===== config.mk =====
export PLATFORM = asap7
export DESIGN_NAME = cache_arbiter
export DESIGN_NICKNAME = d
export VERILOG_FILES = /design/src/rtl/cache_arbiter.sv
export SDC_FILE = /design/constraint.sdc
export NUM_CORES = 1
export LEC_CHECK = 0
export BUFFER_PORTS_ARGS = -buffer_cell BUFx2_ASAP7_75t_R
export CELL_PAD_IN_SITES_DETAIL_PLACEMENT = 2
export CELL_PAD_IN_SITES_GLOBAL_PLACEMENT = 2
export CORE_ASPECT_RATIO = 1.75
export CORE_MARGIN = 0.5
export CORE_UTILIZATION = 40
export CORNER = TC
export CTS_CLUSTER_DIAMETER = 5
export DETAILED_ROUTE_END_ITERATION = 8
export MAX_ROUTING_LAYER = M5
export PLACE_DENSITY = 0.9
export SYNTH_ARGS = -nofsm -noshare
export SYNTH_HDL_FRONTEND = slang
export SYNTH_SLANG_ARGS = --single-unit
export TNS_END_PERCENT = 1

===== constraint.sdc =====
# times in ps, capacitances in fF
create_clock -name clk -period 435 [get_ports clk]
set_input_delay 21.75 -clock clk [delete_from_list [all_inputs] [get_ports clk]]
set_output_delay 21.75 -clock clk [all_outputs]
set_load 2 [all_outputs]

===== src/rtl/cache_arbiter.sv =====
// cache_arbiter: round-robin sharing of one data-cache port between the
// load/store units of NUM_CORES cores; one access in flight at a time.
`timescale 1ns/1ps

module cache_arbiter #(
    parameter int NUM_CORES = 4,
    parameter int ADDR_W    = 12,
    parameter int DATA_W    = 8,
    parameter int TIMEOUT   = 255
) (
    input  logic                           clk,
    input  logic                           rst,
    input  logic [NUM_CORES-1:0]           req_valid,
    input  logic [NUM_CORES-1:0]           req_we,
    input  logic [NUM_CORES*ADDR_W-1:0]    req_addr,
    input  logic [NUM_CORES*DATA_W-1:0]    req_wdata,
    output logic [NUM_CORES-1:0]           gnt,
    output logic                           err,
    output logic [DATA_W-1:0]              rdata,
    output logic                           cache_valid,
    output logic                           cache_we,
    output logic [ADDR_W-1:0]              cache_addr,
    output logic [DATA_W-1:0]              cache_wdata,
    input  logic                           cache_ready,
    input  logic [DATA_W-1:0]              cache_rdata,
    output logic                           busy,
    output logic [$clog2(NUM_CORES)-1:0]   owner
);

    localparam int OW = $clog2(NUM_CORES);

    localparam logic [1:0] S_IDLE  = 2'd0;
    localparam logic [1:0] S_ISSUE = 2'd1;
    localparam logic [1:0] S_WAIT  = 2'd2;
    localparam logic [1:0] S_DONE  = 2'd3;

    localparam logic [15:0]   TO_LIM   = 16'(TIMEOUT);
    localparam logic [OW-1:0] LAST_IDX = OW'(NUM_CORES - 1);

    logic [1:0]                          state_q, state_d;
    logic [NUM_CORES-1:0]                pend_q, pend_d;
    logic [NUM_CORES-1:0]                we_q;
    logic [NUM_CORES-1:0][ADDR_W-1:0]    addr_q;
    logic [NUM_CORES-1:0][DATA_W-1:0]    wdata_q;
    logic [OW-1:0]                       owner_q, owner_d;
    logic [OW-1:0]                       last_q, last_d;
    logic [15:0]                         cnt_q, cnt_d;
    logic [DATA_W-1:0]                   rdata_q, rdata_d;
    logic                                err_q, err_d;

    logic [NUM_CORES-1:0]                take;
    logic                                found;
    logic [OW-1:0]                       win;
    logic [OW-1:0]                       cand;
    logic                                in_access;

    // Round-robin search starting just above the previous owner.
    always_comb begin
        found = 1'b0;
        win   = last_q;
        cand  = last_q;
        for (int k = 0; k < NUM_CORES; k++) begin
            cand = (cand == LAST_IDX) ? '0 : cand + 1'b1;
            if (!found && pend_q[cand]) begin
                found = 1'b1;
                win   = cand;
            end
        end
    end

    // A new pulse is taken when the slot is free or being released this
    // cycle, so a re-request on the grant cycle is never lost.
    always_comb begin
        take   = '0;
        pend_d = pend_q;
        for (int i = 0; i < NUM_CORES; i++) begin
            if (state_q == S_DONE && owner_q == OW'(i)) begin
                pend_d[i] = 1'b0;
            end
            if (req_valid[i] && (!pend_q[i] || !pend_d[i])) begin
                take[i]   = 1'b1;
                pend_d[i] = 1'b1;
            end
        end
    end

    always_comb begin
        state_d = state_q;
        owner_d = owner_q;
        last_d  = last_q;
        cnt_d   = cnt_q;
        rdata_d = rdata_q;
        err_d   = err_q;
        unique case (state_q)
            S_IDLE: begin
                if (found) begin
                    owner_d = win;
                    state_d = S_ISSUE;
                end
            end
            S_ISSUE: begin
                cnt_d   = '0;
                state_d = S_WAIT;
            end
            S_WAIT: begin
                if (cache_ready) begin
                    rdata_d = cache_rdata;
                    err_d   = 1'b0;
                    state_d = S_DONE;
                end else if (cnt_q == TO_LIM) begin
                    rdata_d = '0;
                    err_d   = 1'b1;
                    state_d = S_DONE;
                end else if (cnt_q != 16'hFFFF) begin
                    cnt_d = cnt_q + 16'd1;
                end
            end
            S_DONE: begin
                last_d  = owner_q;
                state_d = S_IDLE;
            end
            default: state_d = S_IDLE;
        endcase
    end

    always_ff @(posedge clk or negedge rst) begin
        if (!rst) begin
            state_q <= S_IDLE;
            pend_q  <= '0;
            owner_q <= '0;
            last_q  <= LAST_IDX;
            cnt_q   <= '0;
            rdata_q <= '0;
            err_q   <= 1'b0;
        end else begin
            state_q <= state_d;
            pend_q  <= pend_d;
            owner_q <= owner_d;
            last_q  <= last_d;
            cnt_q   <= cnt_d;
            rdata_q <= rdata_d;
            err_q   <= err_d;
        end
    end

    always_ff @(posedge clk or negedge rst) begin
        if (!rst) begin
            we_q    <= '0;
            addr_q  <= '0;
            wdata_q <= '0;
        end else begin
            for (int i = 0; i < NUM_CORES; i++) begin
                if (take[i]) begin
                    we_q[i]    <= req_we[i];
                    addr_q[i]  <= req_addr[i*ADDR_W +: ADDR_W];
                    wdata_q[i] <= req_wdata[i*DATA_W +: DATA_W];
                end
            end
        end
    end

    assign in_access   = (state_q == S_ISSUE) || (state_q == S_WAIT);
    assign busy        = (state_q != S_IDLE);
    assign owner       = owner_q;
    assign cache_valid = (state_q == S_ISSUE);
    assign cache_we    = in_access & we_q[owner_q];
    assign cache_addr  = in_access ? addr_q[owner_q] : '0;
    assign cache_wdata = in_access ? wdata_q[owner_q] : '0;
    assign err         = (state_q == S_DONE) & err_q;
    assign rdata       = (state_q == S_DONE) ? rdata_q : '0;

    always_comb begin
        gnt = '0;
        if (state_q == S_DONE) begin
            gnt[owner_q] = 1'b1;
        end
    end

endmodule

==> results.txt, run 1 <==
----------------------------------------------------
[Outcome]
  Stage reached ... global routing (5_1_grt)
  Stop Error ... [ERROR DPL-0033] detailed placement checks failed during check placement.
  Outcome ... aborted with a tool error

[Yosys]
  Mean instance size in the synthesized netlist ... roughly 0.14 µm²
  Netlist cell types ... 32
  Compound-cell area share of the yosys netlist ... 22.8%
  Cell types with the highest counts after synthesis ... DFFASRHQNx1_ASAP7_75t_R (119), NAND2x1_ASAP7_75t_R (74), INVx1_ASAP7_75t_R (73), AO21x1_ASAP7_75t_R (70), NOR2x1_ASAP7_75t_R (68)
  Register area share after synthesis ... 49.0%
  Most frequent cell after synthesis ... DFFASRHQNx1_ASAP7_75t_R
  Synthesis warning total ... 1
  Register bit count reported by yosys ... between 100 and 150
  Most common flop cell mapped by yosys ... DFFASRHQNx1_ASAP7_75t_R
  Adder-cell share of the synthesized area ... 0%
  Fraction of synthesized cell area in xor and xnor cells ... 0.523%
  Synth top area share ... 49.0%
  Largest family of logic cells by synthesized area ... compound AO/OA/AOI/OAI gates
  Cell area after technology mapping ... about 92 µm²
  Largest area contributor in the netlist ... DFFASRHQNx1_ASAP7_75t_R
  Mapped Cells ... approximately 650
  Top area cells in the synthesized netlist ... DFFASRHQNx1_ASAP7_75t_R (49%), NAND2x1_ASAP7_75t_R (7.0%), AO21x1_ASAP7_75t_R (6.7%)
  Fraction of registers with async set or reset after synthesis ... 100%
  Simple-gate share of the synthesized area ... 19.9%

[Placed design]
  Last weighted congestion value of the routability-driven placer ... approximately 0.55
  Half-perimeter wire length of the detailed placement result ... between 1.5 and 2 mm
  Worst setup slack after placement ... slightly above 90 ps
  Count of input and output buffers ... ~140

[Floorplan]
  Die outline height ... between 20 and 25 µm
  # IOs ... 137
  Width of the die ... 12.5 µm
  Row Count ... 74
  Effective utilization at floorplan ... 40.4%

[Clock tree]
  CTS H-tree depth ... 4
  Clock net sink count ... 119
  Clock buffer count from CTS ... 17
  Clock Root Buffer ... BUFx4_ASAP7_75t_R
  Max clock buf depth ... 2

[Global route]
  Maximum number of pins on one net before global-route repair ... 84

----------------------------------------------------
## through the flow
step | area [µm²] | std cells | hold slack, ps | util (%)
after floorplan | 97.1 | 764 | -4.92 | -
after global placement | 109 | 1012 | 45.3 | 47.8
after detailed placement | 109 | 1012 | 45.6 | 47.8
after CTS | 130 | 1253 | -42.9 | 56.9
## timing repair
item                                    CTS
setup buffers                             0
hold buffers                            210
gates resized for setup                   0
hold endpoints to repair                153
endpoints found under the setup margin    0
## cell families after synthesis
kind of cell | Yosys count
XOR/XNOR | 3
buffers and inverters | 120
AND/OR/NAND/NOR | 204
other | 1
AO/OA/AOI/OAI | 199
flip-flops | 119
==> run 2, diff against run 1 <==
Settings changed: CELL_PAD_IN_SITES_DETAIL_PLACEMENT 2 to unset, CELL_PAD_IN_SITES_GLOBAL_PLACEMENT 2 to unset, CORE_ASPECT_RATIO 1.75 to unset, CORE_UTILIZATION 40 to 25, CTS_CLUSTER_DIAMETER 5 to unset, MAX_ROUTING_LAYER M5 to unset, PLACE_DENSITY 0.9 to unset, PLACE_DENSITY_LB_ADDON set to 0.15.
==> run 2 against run 1 <==
Net effect: area after synthesis unchanged; the run now ends clean; synthesized cell count unchanged.
==> results.txt, run 2 <==
----------------------------------------------------
[Timing]
  Final Max Tran Viols ... 0
  Worst-Margin Slew ... 199 ps
  Number of setup violations in the final report ... 0
  Ratio of final minimum period to clock period ... 91.5%
  Crit path time final ... 398 ps
  Final clock skew ... approximately 5.4 ps
  Relative slew margins ... 37.7%
  RSZ-0062 raised after global routing ... no
  Achievable frequency ... 2510 MHz
  Final number of hold-violating endpoints ... 0
  Total negative slack for setup checks ... 0 ps

[Floorplan]
  Effective utilization at floorplan ... 25.5%
  Overall die area ... slightly above 400 µm²
  # IOs ... between 100 and 150
  Width of the die ... 20.2 µm
  Die outline height ... 20.2 µm
  Core area ... approximately 360 µm²
  Row Count ... 70

[Yosys]
  Mean instance size in the synthesized netlist ... 0.142 µm²
  Register bit count reported by yosys ... 119
  Synthesis warning total ... 1
  Cell types with the highest counts after synthesis ... DFFASRHQNx1_ASAP7_75t_R (119), NAND2x1_ASAP7_75t_R (74), INVx1_ASAP7_75t_R (73), AO21x1_ASAP7_75t_R (70), NOR2x1_ASAP7_75t_R (68)
  Fraction of registers with async set or reset after synthesis ... 100%
  Mapped Cells ... around 650
  Cell area after technology mapping ... between 90 and 100 µm²
  Synth top area share ... 49.0%
  Netlist cell types ... 32
  Largest area contributor in the netlist ... DFFASRHQNx1_ASAP7_75t_R
  Most frequent cell after synthesis ... DFFASRHQNx1_ASAP7_75t_R
  Top area cells in the synthesized netlist ... DFFASRHQNx1_ASAP7_75t_R (49%), NAND2x1_ASAP7_75t_R (7.0%), AO21x1_ASAP7_75t_R (6.7%)
  Register area share after synthesis ... between 40% and 50%
  Most common flop cell mapped by yosys ... DFFASRHQNx1_ASAP7_75t_R

[Layout]
  Register ranked first by flip-flop count ... addr_q
  # diodes ... 0
  Fraction of layout instances using a drive strength above 1 ... 50.8%
  Largest registers ... addr_q x48, wdata_q x32, cnt_q x16
  Leading cell type in the layout, fill and taps excluded ... BUFx2_ASAP7_75t_R
  Max reg flops ... 48
  Most frequent cells in the layout ... BUFx2_ASAP7_75t_R (436), DFFASRHQNx1_ASAP7_75t_R (119), TIEHIx1_ASAP7_75t_R (119)
  Utilization of the core after routing ... 37.6%
  Layout area overhead ... 47.7%
  Layout Nets ... 1,283

[Routing]
  Number of vias after detailed routing ... 7,861
  Drt via density ... roughly 6
  Total length of routed wires ... 2.29 mm
  Initial DRC Count ... 116
  Final routed DRC violation total ... 0
  Wire length per cell ... 1.72 µm
  Router iterations before antenna repair ... 3
  Remaining antenna violation count after routing ... 0

[Setup path]
  Kind of launch point of the worst setup path ... register
  Signal arrival time at the worst endpoint ... 376 ps
  Type of element capturing the critical path ... output port
  Data required time at the worst endpoint ... slightly above 400 ps
  Source of the critical timing path ... state_q[0]
  Worst setup path category ... reg -> out
  Reg-to-reg startpoint ... state_q[1]
  Maximum fanout count along the critical path ... 22

[Placed design]
  Count of input and output buffers ... 136
  Half-perimeter wire length of the detailed placement result ... ~1.5 mm
  Last weighted congestion value of the routability-driven placer ... 0.538

[Hold path]
  Path type of the worst min-delay path ... in -> async

[Global route]
  Number of global-route vias before repair ... 7,076
  Global-route wire length before repair ... 3.54 mm
  GRT Resource Usage Total ... 6.93%
  Maximum number of pins on one net before global-route repair ... 83
  Overflow left after global routing ... 0

[Power and ir drop]
  Switching share of power ... 34.3%
  Net switching power ... a little under 700 µW
  Overall Power ... 2020 µW
  Ratio of total power to cell area ... around 15,000 mW/mm²
  Internal power ... 1330 µW
  Proportion of power drawn by combinational gates ... 49.8%
  Reg power frac ... 31.7%
  Worst vdd ir ... roughly 3400 µV
  Leak Pwr ... 0.0982 µW
  Power share of the clock group ... between 10% and 20%

[Clock tree]
  Clock latency reported for the late side of the worst-skew pair ... 85 ps
  Clock buffer count from CTS ... 17
  Clock net sink count ... 119
  CTS H-tree depth ... 4
  Clock input transition at the sequential cells of the worst setup and hold paths ... 15 ps
  CTS tree ... built
  Max clock buf depth ... 2
  Clock Root Buffer ... BUFx4_ASAP7_75t_R

[Outcome]
  Outcome ... completed

[Job]
  Max-cap violation count ... 0

----------------------------------------------------
-- run 2: kinds of logic (layout without fill, tap and decap cells) --
logic type | after synthesis | in the layout | share of synthesized area, %
xor gates and xnor gates | 3 | 3 | 0.523
AOI/OAI and AO/OA | 199 | 199 | 22.8
buffers and inverters | 120 | 552 | 7.73
DFF | 119 | 119 | 49.0
and+or+nand+nor | 204 | 204 | 19.9
other | 1 | 119 | 0.0476
-- run 2: area by class of cell --
type	count	area [µm²]
fillers	1974	225
flip-flops and latches	119	45.1
multi-input cells	406	39.7
repair buffers	447	33.1
tie cells	119	5.21
clock buffers	27	5.03
well taps	140	4.08
inverters	74	3.25
clock inverters	4	0.335
-- run 2: what timing repair did --
action | CTS | global route
setup buffers | 0 | 0
hold buffers | 208 | 91
endpoints found under the hold margin | 138 | 31
resized for setup | 0 | 0
-- run 2: worst paths after layout --
kind / to / slack (ps) / cells past startpoint
setup / recovery: cache_wdata[7] / 37 / 6
hold / removal: last_q[0] / 5 / 5
setup reg to reg: wdata_q[14] / 73 / 7
hold reg to reg: cnt_q[7] / 59 / 1
max in group asynchronous: cnt_q[10] / 339 / 5
min in group clk: addr_q[6] / 7 / 5
-- run 2: critical path, stage by stage (launching register included) --
cell and delay [ps]:
DFFASRHQNx1_ASAP7_75t_R 82, INVx1_ASAP7_75t_R 32, NAND2x1_ASAP7_75t_R 16, INVx1_ASAP7_75t_R 31, OR2x2_ASAP7_75t_R 67, OA21x2_ASAP7_75t_R 37, BUFx2_ASAP7_75t_R 22
-- run 2: metal layers --
layer  routed length, µm  global-route usage, %
M2                   989                   16.3
M3                  1070                   13.1
M4                   166                   2.57
M5                    69                   2.03
M6                     0                      0
M7                     0                      0
-- run 2: power by group through the flow --
| stage | registers, µW | logic (µW) | clock network [µW] |
|---|---|---|---|
| after floorplan | 629 | 687 | 0 |
| after global placement | 648 | 820 | 0 |
| after detailed placement | 645 | 823 | 0 |
| after CTS | 640 | 955 | 382 |
| after global routing | 649 | 1060 | 392 |
| final | 640 | 1010 | 374 |
-- run 2: through the flow --
step / setup WS (ps) / cells / instance area [µm²] / hold WS, ps
floorplan: 135 / 764 / 97.1 / -4.92
detailed placement: 96.9 / 1006 / 109 / 44.3
CTS: 28.2 / 1245 / 129 / -44.6
finish: 36.9 / 1336 / 136 / 5.19
global route: 14.8 / 1336 / 136 / 0.824
global placement: 102 / 1006 / 109 / 43.7
(Power assumes the default switching activity.)
==> run 3, diff against run 2 <==
Settings changed: SKIP_CTS_REPAIR_TIMING set to 1.
Clock period 435 ps to 430 ps, I/O delays scaled along.
==> run 3 against run 2 <==
Net effect: global-route usage decreased by 0.24 points; clock-buffer cell count increased by 1; first-iteration DRC count increased by 6.0%; clock skew increased by 0.86 ps; the run now ends with hold timing unresolved; utilization decreased by 1.8 points; clock power increased by 2%; critical path depth unchanged; hold slack got worse by 56 ps; setup slack got worse by 3.2 ps; die area unchanged; non-clock buffer count decreased by 91; final area decreased by 4.7%.
==> results.txt, run 3 (same netlist as run 2, synthesis figures left out) <==
----------------------------------------------------
[Outcome]
  Outcome ... finished, violations left
  Failing checks ... hold timing

[Timing]
  Hold slack ... -50.4 ps
  Final Max Tran Viols ... 0
  Worst-Margin Slew ... 166 ps
  Final number of hold-violating endpoints ... roughly 120
  Relative slew margins ... 48.1%
  Achievable frequency ... about 2500 MHz
  RSZ-0062 raised after global routing ... no
  Worst-case setup margin in the final layout ... between 30 and 40 ps
  Total negative slack for setup checks ... 0 ps
  Number of setup violations in the final report ... 0
  Final clock skew ... 6.28 ps
  Ratio of final minimum period to clock period ... slightly above 90%
  Crit path time final ... 396 ps

[Floorplan]
  Row Count ... 70
  Overall die area ... roughly 400 µm²
  # IOs ... 137
  Die outline height ... 20.2 µm
  Width of the die ... 20.2 µm
  Core area ... approximately 360 µm²
  Effective utilization at floorplan ... between 20% and 30%

[Layout]
  Fraction of layout instances using a drive strength above 1 ... a little under half
  # diodes ... 0
  Register ranked first by flip-flop count ... addr_q
  Fill cells ... 1,937
  Most frequent cells in the layout ... BUFx2_ASAP7_75t_R (345), DFFASRHQNx1_ASAP7_75t_R (119), TIEHIx1_ASAP7_75t_R (119)
  Layout area overhead ... 40.8%
  Largest registers ... addr_q x48, wdata_q x32, cnt_q x16
  Max reg flops ... 48
  Leading cell type in the layout, fill and taps excluded ... BUFx2_ASAP7_75t_R
  Layout Nets ... about 1,200

[Setup path]
  Cell repeated most along the worst path ... INVx1_ASAP7_75t_R
  Maximum fanout count along the critical path ... 22
  Signal arrival time at the worst endpoint ... 375 ps
  Slowest stage delay, CP ... 82 ps
  Type of element capturing the critical path ... output port
  Worst setup path category ... reg -> out
  Kind of launch point of the worst setup path ... register
  Critical path's slowest cell ... DFFASRHQNx1_ASAP7_75t_R
  Data required time at the worst endpoint ... 409 ps
  CP Cell Sequence ... INVx1, NAND2x1, INVx1, OR2x2, OA21x2, BUFx2

[Routing]
  Final routed DRC violation total ... 0
  Total length of routed wires ... 2.28 mm
  Router iterations before antenna repair ... 4
  Drt via density ... 6.04
  Number of vias after detailed routing ... 7,522
  Wire length per cell ... between 1.5 and 2 µm
  Initial DRC Count ... 123
  Remaining antenna violation count after routing ... 0

[Global route]
  Maximum number of pins on one net before global-route repair ... 83
  Number of global-route vias before repair ... 6,196
  GRT Resource Usage Total ... 6.69%
  Global-route wire length before repair ... 3.35 mm
  Overflow left after global routing ... 0

[Clock tree]
  Clock latency reported for the late side of the worst-skew pair ... 85 ps
  Clock Root Buffer ... BUFx4_ASAP7_75t_R
  Clock net sink count ... 119
  Max clock buf depth ... 2
  CTS tree ... built
  Clock buffer count from CTS ... 17
  CTS H-tree depth ... 4
  Clock input transition at the sequential cells of the worst setup and hold paths ... 14 ps

[Power and ir drop]
  Worst vdd ir ... 2900 µV
  Reg power frac ... 32.7%
  Leak Pwr ... 0.0923 µW
  Net switching power ... between 600 and 700 µW
  Power share of the clock group ... 19.1%
  Proportion of power drawn by combinational gates ... 48.2%
  Ratio of total power to cell area ... 15,400 mW/mm²
  Internal power ... 1300 µW
  Switching share of power ... around a third

[Placed design]
  Half-perimeter wire length of the detailed placement result ... approximately 1.5 mm
  Count of input and output buffers ... roughly 140
  Last weighted congestion value of the routability-driven placer ... 0.538
  Worst setup slack after placement ... 88.2 ps

[Hold path]
  Path type of the worst min-delay path ... in -> async

[Job]
  Max-cap violation count ... 0

----------------------------------------------------
-- run 3: cell count changes in the layout (fill, tap and decap cells not counted), sizes merged --
cell  delta
BUF     -90
-- run 3: power by group through the flow --
stage	clock network [µW]	registers (µW)	logic (µW)
floorplan	0	636	695
global placement	0	660	827
detailed placement	0	657	829
CTS	387	653	831
global route	400	663	1010
finish	380	651	959
-- run 3: final cells by class --
| type | instances | area [µm²] | area share [%] |
|---|---|---|---|
| inverter | 74 | 3.25 | 2.51 |
| tie | 119 | 5.21 | 4.02 |
| clock inverter | 4 | 0.335 | 0.259 |
| sequential | 119 | 45.1 | 34.8 |
| clock buffer | 28 | 5.07 | 3.92 |
| tap | 140 | 4.08 | 3.15 |
| multi-input combinational | 406 | 39.7 | 30.7 |
| timing repair buffer | 356 | 26.7 | 20.6 |
-- run 3: final timing paths --
path / from / end / slack [ps] / depth (start not counted)
max: state_q[0] / cache_addr[0] / 34 / 6
min in group clk: req_wdata[21] / wdata_q[21] / -40 / 2
max in group asynchronous: rst / wdata_q[20] / 386 / 3
max reg2reg: state_q[1] / wdata_q[5] / 64 / 7
min reg2reg: cnt_q[7] / cnt_q[7] / 58 / 1
min: rst / last_q[1] / -50 / 2
-- run 3: metrics by stage --
stage          hold slack (ps)  util, %  total power (µW)  cells  area [µm²]
2_1_floorplan            -5.17        -              1330    764        97.1
3_3_place_gp              44.1     30.1              1490   1006         109
3_5_place_dp              44.3     30.1              1490   1006         109
4_1_cts                  -48.2     31.6              1870   1038         114
5_1_grt                  -57.0     35.8              2080   1246         129
6_report                 -50.4     35.8              1990   1246         129
-- run 3: layer usage --
| layer | track usage, % | routed length (µm) |
|---|---|---|
| M4 | 2.85 | 151 |
| M3 | 11.6 | 1050 |
| M2 | 16.3 | 1000 |
| M6 | 0 | 0 |
| M7 | 0 | 0 |
| M5 | 2.55 | 81 |
-- run 3: worst max-delay path, delay by kind of cell, from the launching register on --
kind	cells	cell delay, ps
AND/OR/NAND/NOR	2	79
AO/OA/AOI/OAI	1	37
buffers and inverters	3	83
flip-flops	1	82
==> run 4, diff against run 3 <==
Settings changed: REMOVE_ABC_BUFFERS set to 1.
==> run 4 against run 3 <==
Net effect: the flow still finishes with violations (hold timing); clock-buffer cell count fell by 7; register-to-register slack barely moved; clock power fell by 2%; utilization fell by 0.073 points; die area did not move; critical endpoint is now cache_addr[10].
==> results.txt, run 4 (same netlist as run 2, synthesis figures left out) <==
----------------------------------------------------
[Outcome]
  Outcome ... finished, violations left
  Failing checks ... hold timing

[Routing]
  Initial DRC Count ... 129
  Final routed DRC violation total ... 0
  Drt via density ... 5.96
  Wire length per cell ... 1.84 µm
  Router iterations before antenna repair ... 3
  Number of vias after detailed routing ... 7,421
  Remaining antenna violation count after routing ... 0
  Total length of routed wires ... 2.29 mm

[Placed design]
  Cell Count Post-Placement ... 1,005
  Half-perimeter wire length of the detailed placement result ... 1.49 mm
  Worst setup slack after placement ... 92.1 ps
  Count of input and output buffers ... 136
  Last weighted congestion value of the routability-driven placer ... 0.527

[Timing]
  Crit path time final ... 399 ps
  Final clock skew ... 5.65 ps
  Worst-Margin Slew ... 203 ps
  Worst-case setup margin in the final layout ... 30.8 ps
  RSZ-0062 raised after global routing ... no
  Relative slew margins ... roughly 37%
  Hold slack ... -53.1 ps
  Final Max Tran Viols ... 0
  Final number of hold-violating endpoints ... 107
  Number of setup violations in the final report ... 0
  Achievable frequency ... 2510 MHz
  Ratio of final minimum period to clock period ... 92.8%

[Setup path]
  Minimum setup slack among reg-to-reg paths ... 65 ps
  Crit path capture ... cache_addr[10]
  Source of the critical timing path ... owner[0]
  Signal arrival time at the worst endpoint ... 378 ps
  Maximum fanout count along the critical path ... 22
  Reg-to-reg startpoint ... state_q[1]
  Type of element capturing the critical path ... output port
  Worst setup path category ... reg -> out
  FF-to-FF End ... we_q[0]
  R2r worst-path depth ... 7
  Data required time at the worst endpoint ... 409 ps
  Kind of launch point of the worst setup path ... register

[Layout]
  Area taken by flip-flops and latches ... around 45 µm²
  Non-filler instance count after layout ... 1,246
  Largest registers ... addr_q x48, wdata_q x32, cnt_q x16
  Fraction of layout instances using a drive strength above 1 ... 46.8%
  Max reg flops ... 48
  Layout Nets ... 1,192
  Register ranked first by flip-flop count ... addr_q
  Leading cell type in the layout, fill and taps excluded ... BUFx2_ASAP7_75t_R
  Most frequent cells in the layout ... BUFx2_ASAP7_75t_R (344), DFFASRHQNx1_ASAP7_75t_R (119), TIEHIx1_ASAP7_75t_R (119)
  Multi-input combinational cell area ... 39.7 µm²
  Fill cells ... 1,895
  Layout area overhead ... 40.5%
  # diodes ... 0

[Power and ir drop]
  Switching share of power ... 35.6%
  Power share of the clock group ... 18.8%
  Reg power frac ... 32.9%
  Worst vdd ir ... 4100 µV
  Ratio of total power to cell area ... 15,300 mW/mm²
  Internal power ... 1270 µW
  Leak Pwr ... 0.0913 µW
  Net switching power ... approximately 700 µW
  Proportion of power drawn by combinational gates ... about 48%

[Clock tree]
  CTS tree ... built
  Clock net sink count ... ~120
  CTS H-tree depth ... 4
  Clock buffer count from CTS ... 17
  Max clock buf depth ... 2
  Clock input transition at the sequential cells of the worst setup and hold paths ... 15 ps
  Clock Root Buffer ... BUFx4_ASAP7_75t_R
  Clock latency reported for the late side of the worst-skew pair ... 85 ps

[Floorplan]
  Width of the die ... a little over 20 µm
  # IOs ... 137
  Effective utilization at floorplan ... between 20 and 30%
  Overall die area ... 407 µm²
  Die outline height ... between 20 and 25 µm
  Core area ... 361 µm²
  Row Count ... 70

[Global route]
  Overflow left after global routing ... 0
  Global-route wire length before repair ... between 3 and 4 mm
  GRT Resource Usage Total ... ~6.7%
  Number of global-route vias before repair ... 6,208
  Maximum number of pins on one net before global-route repair ... between 40 and 50

[Job]
  Max-cap violation count ... 0

[Hold path]
  Path type of the worst min-delay path ... in -> async

----------------------------------------------------
-- run 4: cell types whose count changed in the layout (fill, tap and decap cells not counted) --
| cell | before | now |
|---|---|---|
| INVx3_ASAP7_75t_R | 1 | 2 |
| BUFx3_ASAP7_75t_R | 6 | 7 |
| INVx5_ASAP7_75t_R | 0 | 4 |
| INVx6_ASAP7_75t_R | 0 | 1 |
| BUFx8_ASAP7_75t_R | 6 | 1 |
| BUFx10_ASAP7_75t_R | 20 | 19 |
| OR2x2_ASAP7_75t_R | 6 | 5 |
| OR2x4_ASAP7_75t_R | 0 | 1 |
| BUFx6f_ASAP7_75t_R | 6 | 5 |
| BUFx2_ASAP7_75t_R | 345 | 344 |
| CKINVDCx5p33_ASAP7_75t_R | 0 | 1 |
-- run 4: worst min path at each step --
| stage | startpoint | endpoint | cells after the start |
|---|---|---|---|
| floorplan | rst | last_q[0] | 0 |
| global placement | req_valid[2] | pend_q[2] | 3 |
| detailed placement | req_valid[2] | pend_q[2] | 3 |
| CTS | req_valid[2] | pend_q[2] | 3 |
| global route | rst | last_q[0] | 2 |
| finish | rst | last_q[0] | 2 |
-- run 4: worst max-delay path, cell delays in order (launching register included) --
cell and delay [ps]:
DFFASRHQNx1_ASAP7_75t_R 109, INVx1_ASAP7_75t_R 32, BUFx3_ASAP7_75t_R 43, OA211x2_ASAP7_75t_R 52, OA21x2_ASAP7_75t_R 25, BUFx2_ASAP7_75t_R 22
-- run 4: power groups by stage --
stage	Combinational, µW	Sequential [µW]	Clock (µW)
2_1_floorplan	623	676	0
3_3_place_gp	821	660	0
3_5_place_dp	824	657	0
4_1_cts	827	652	378
5_1_grt	1010	662	391
6_report	956	651	371
-- run 4: cell type report --
cell class | count | area share [%]
Inverter | 74 | 2.52
Sequential cell | 119 | 34.9
Timing Repair Buffer | 356 | 20.4
Multi-Input combinational cell | 406 | 30.8
Tap cell | 140 | 3.16
Clock buffer | 21 | 3.22
Tie cell | 119 | 4.03
Clock inverter | 11 | 0.970
-- run 4: per-layer routing --
metal	global-route usage [%]	routed length, µm
M3	12.6	1090
M7	0	0
M2	15.7	974
M4	2.90	154
M6	0	0
M5	2.03	65
-- run 4: stage by stage --
stage	hold WS [ps]	setup TNS (ps)	power (µW)	utilization, %	cell area, µm²
global route	-58.8	0	2060	35.8	129
finish	-53.1	0	1980	35.8	129
CTS	-50.8	0	1860	31.5	114
global placement	43.6	0	1480	30.0	109
detailed placement	44.1	0	1480	30.0	109
floorplan	-5.17	-13475	1300	-	93.3
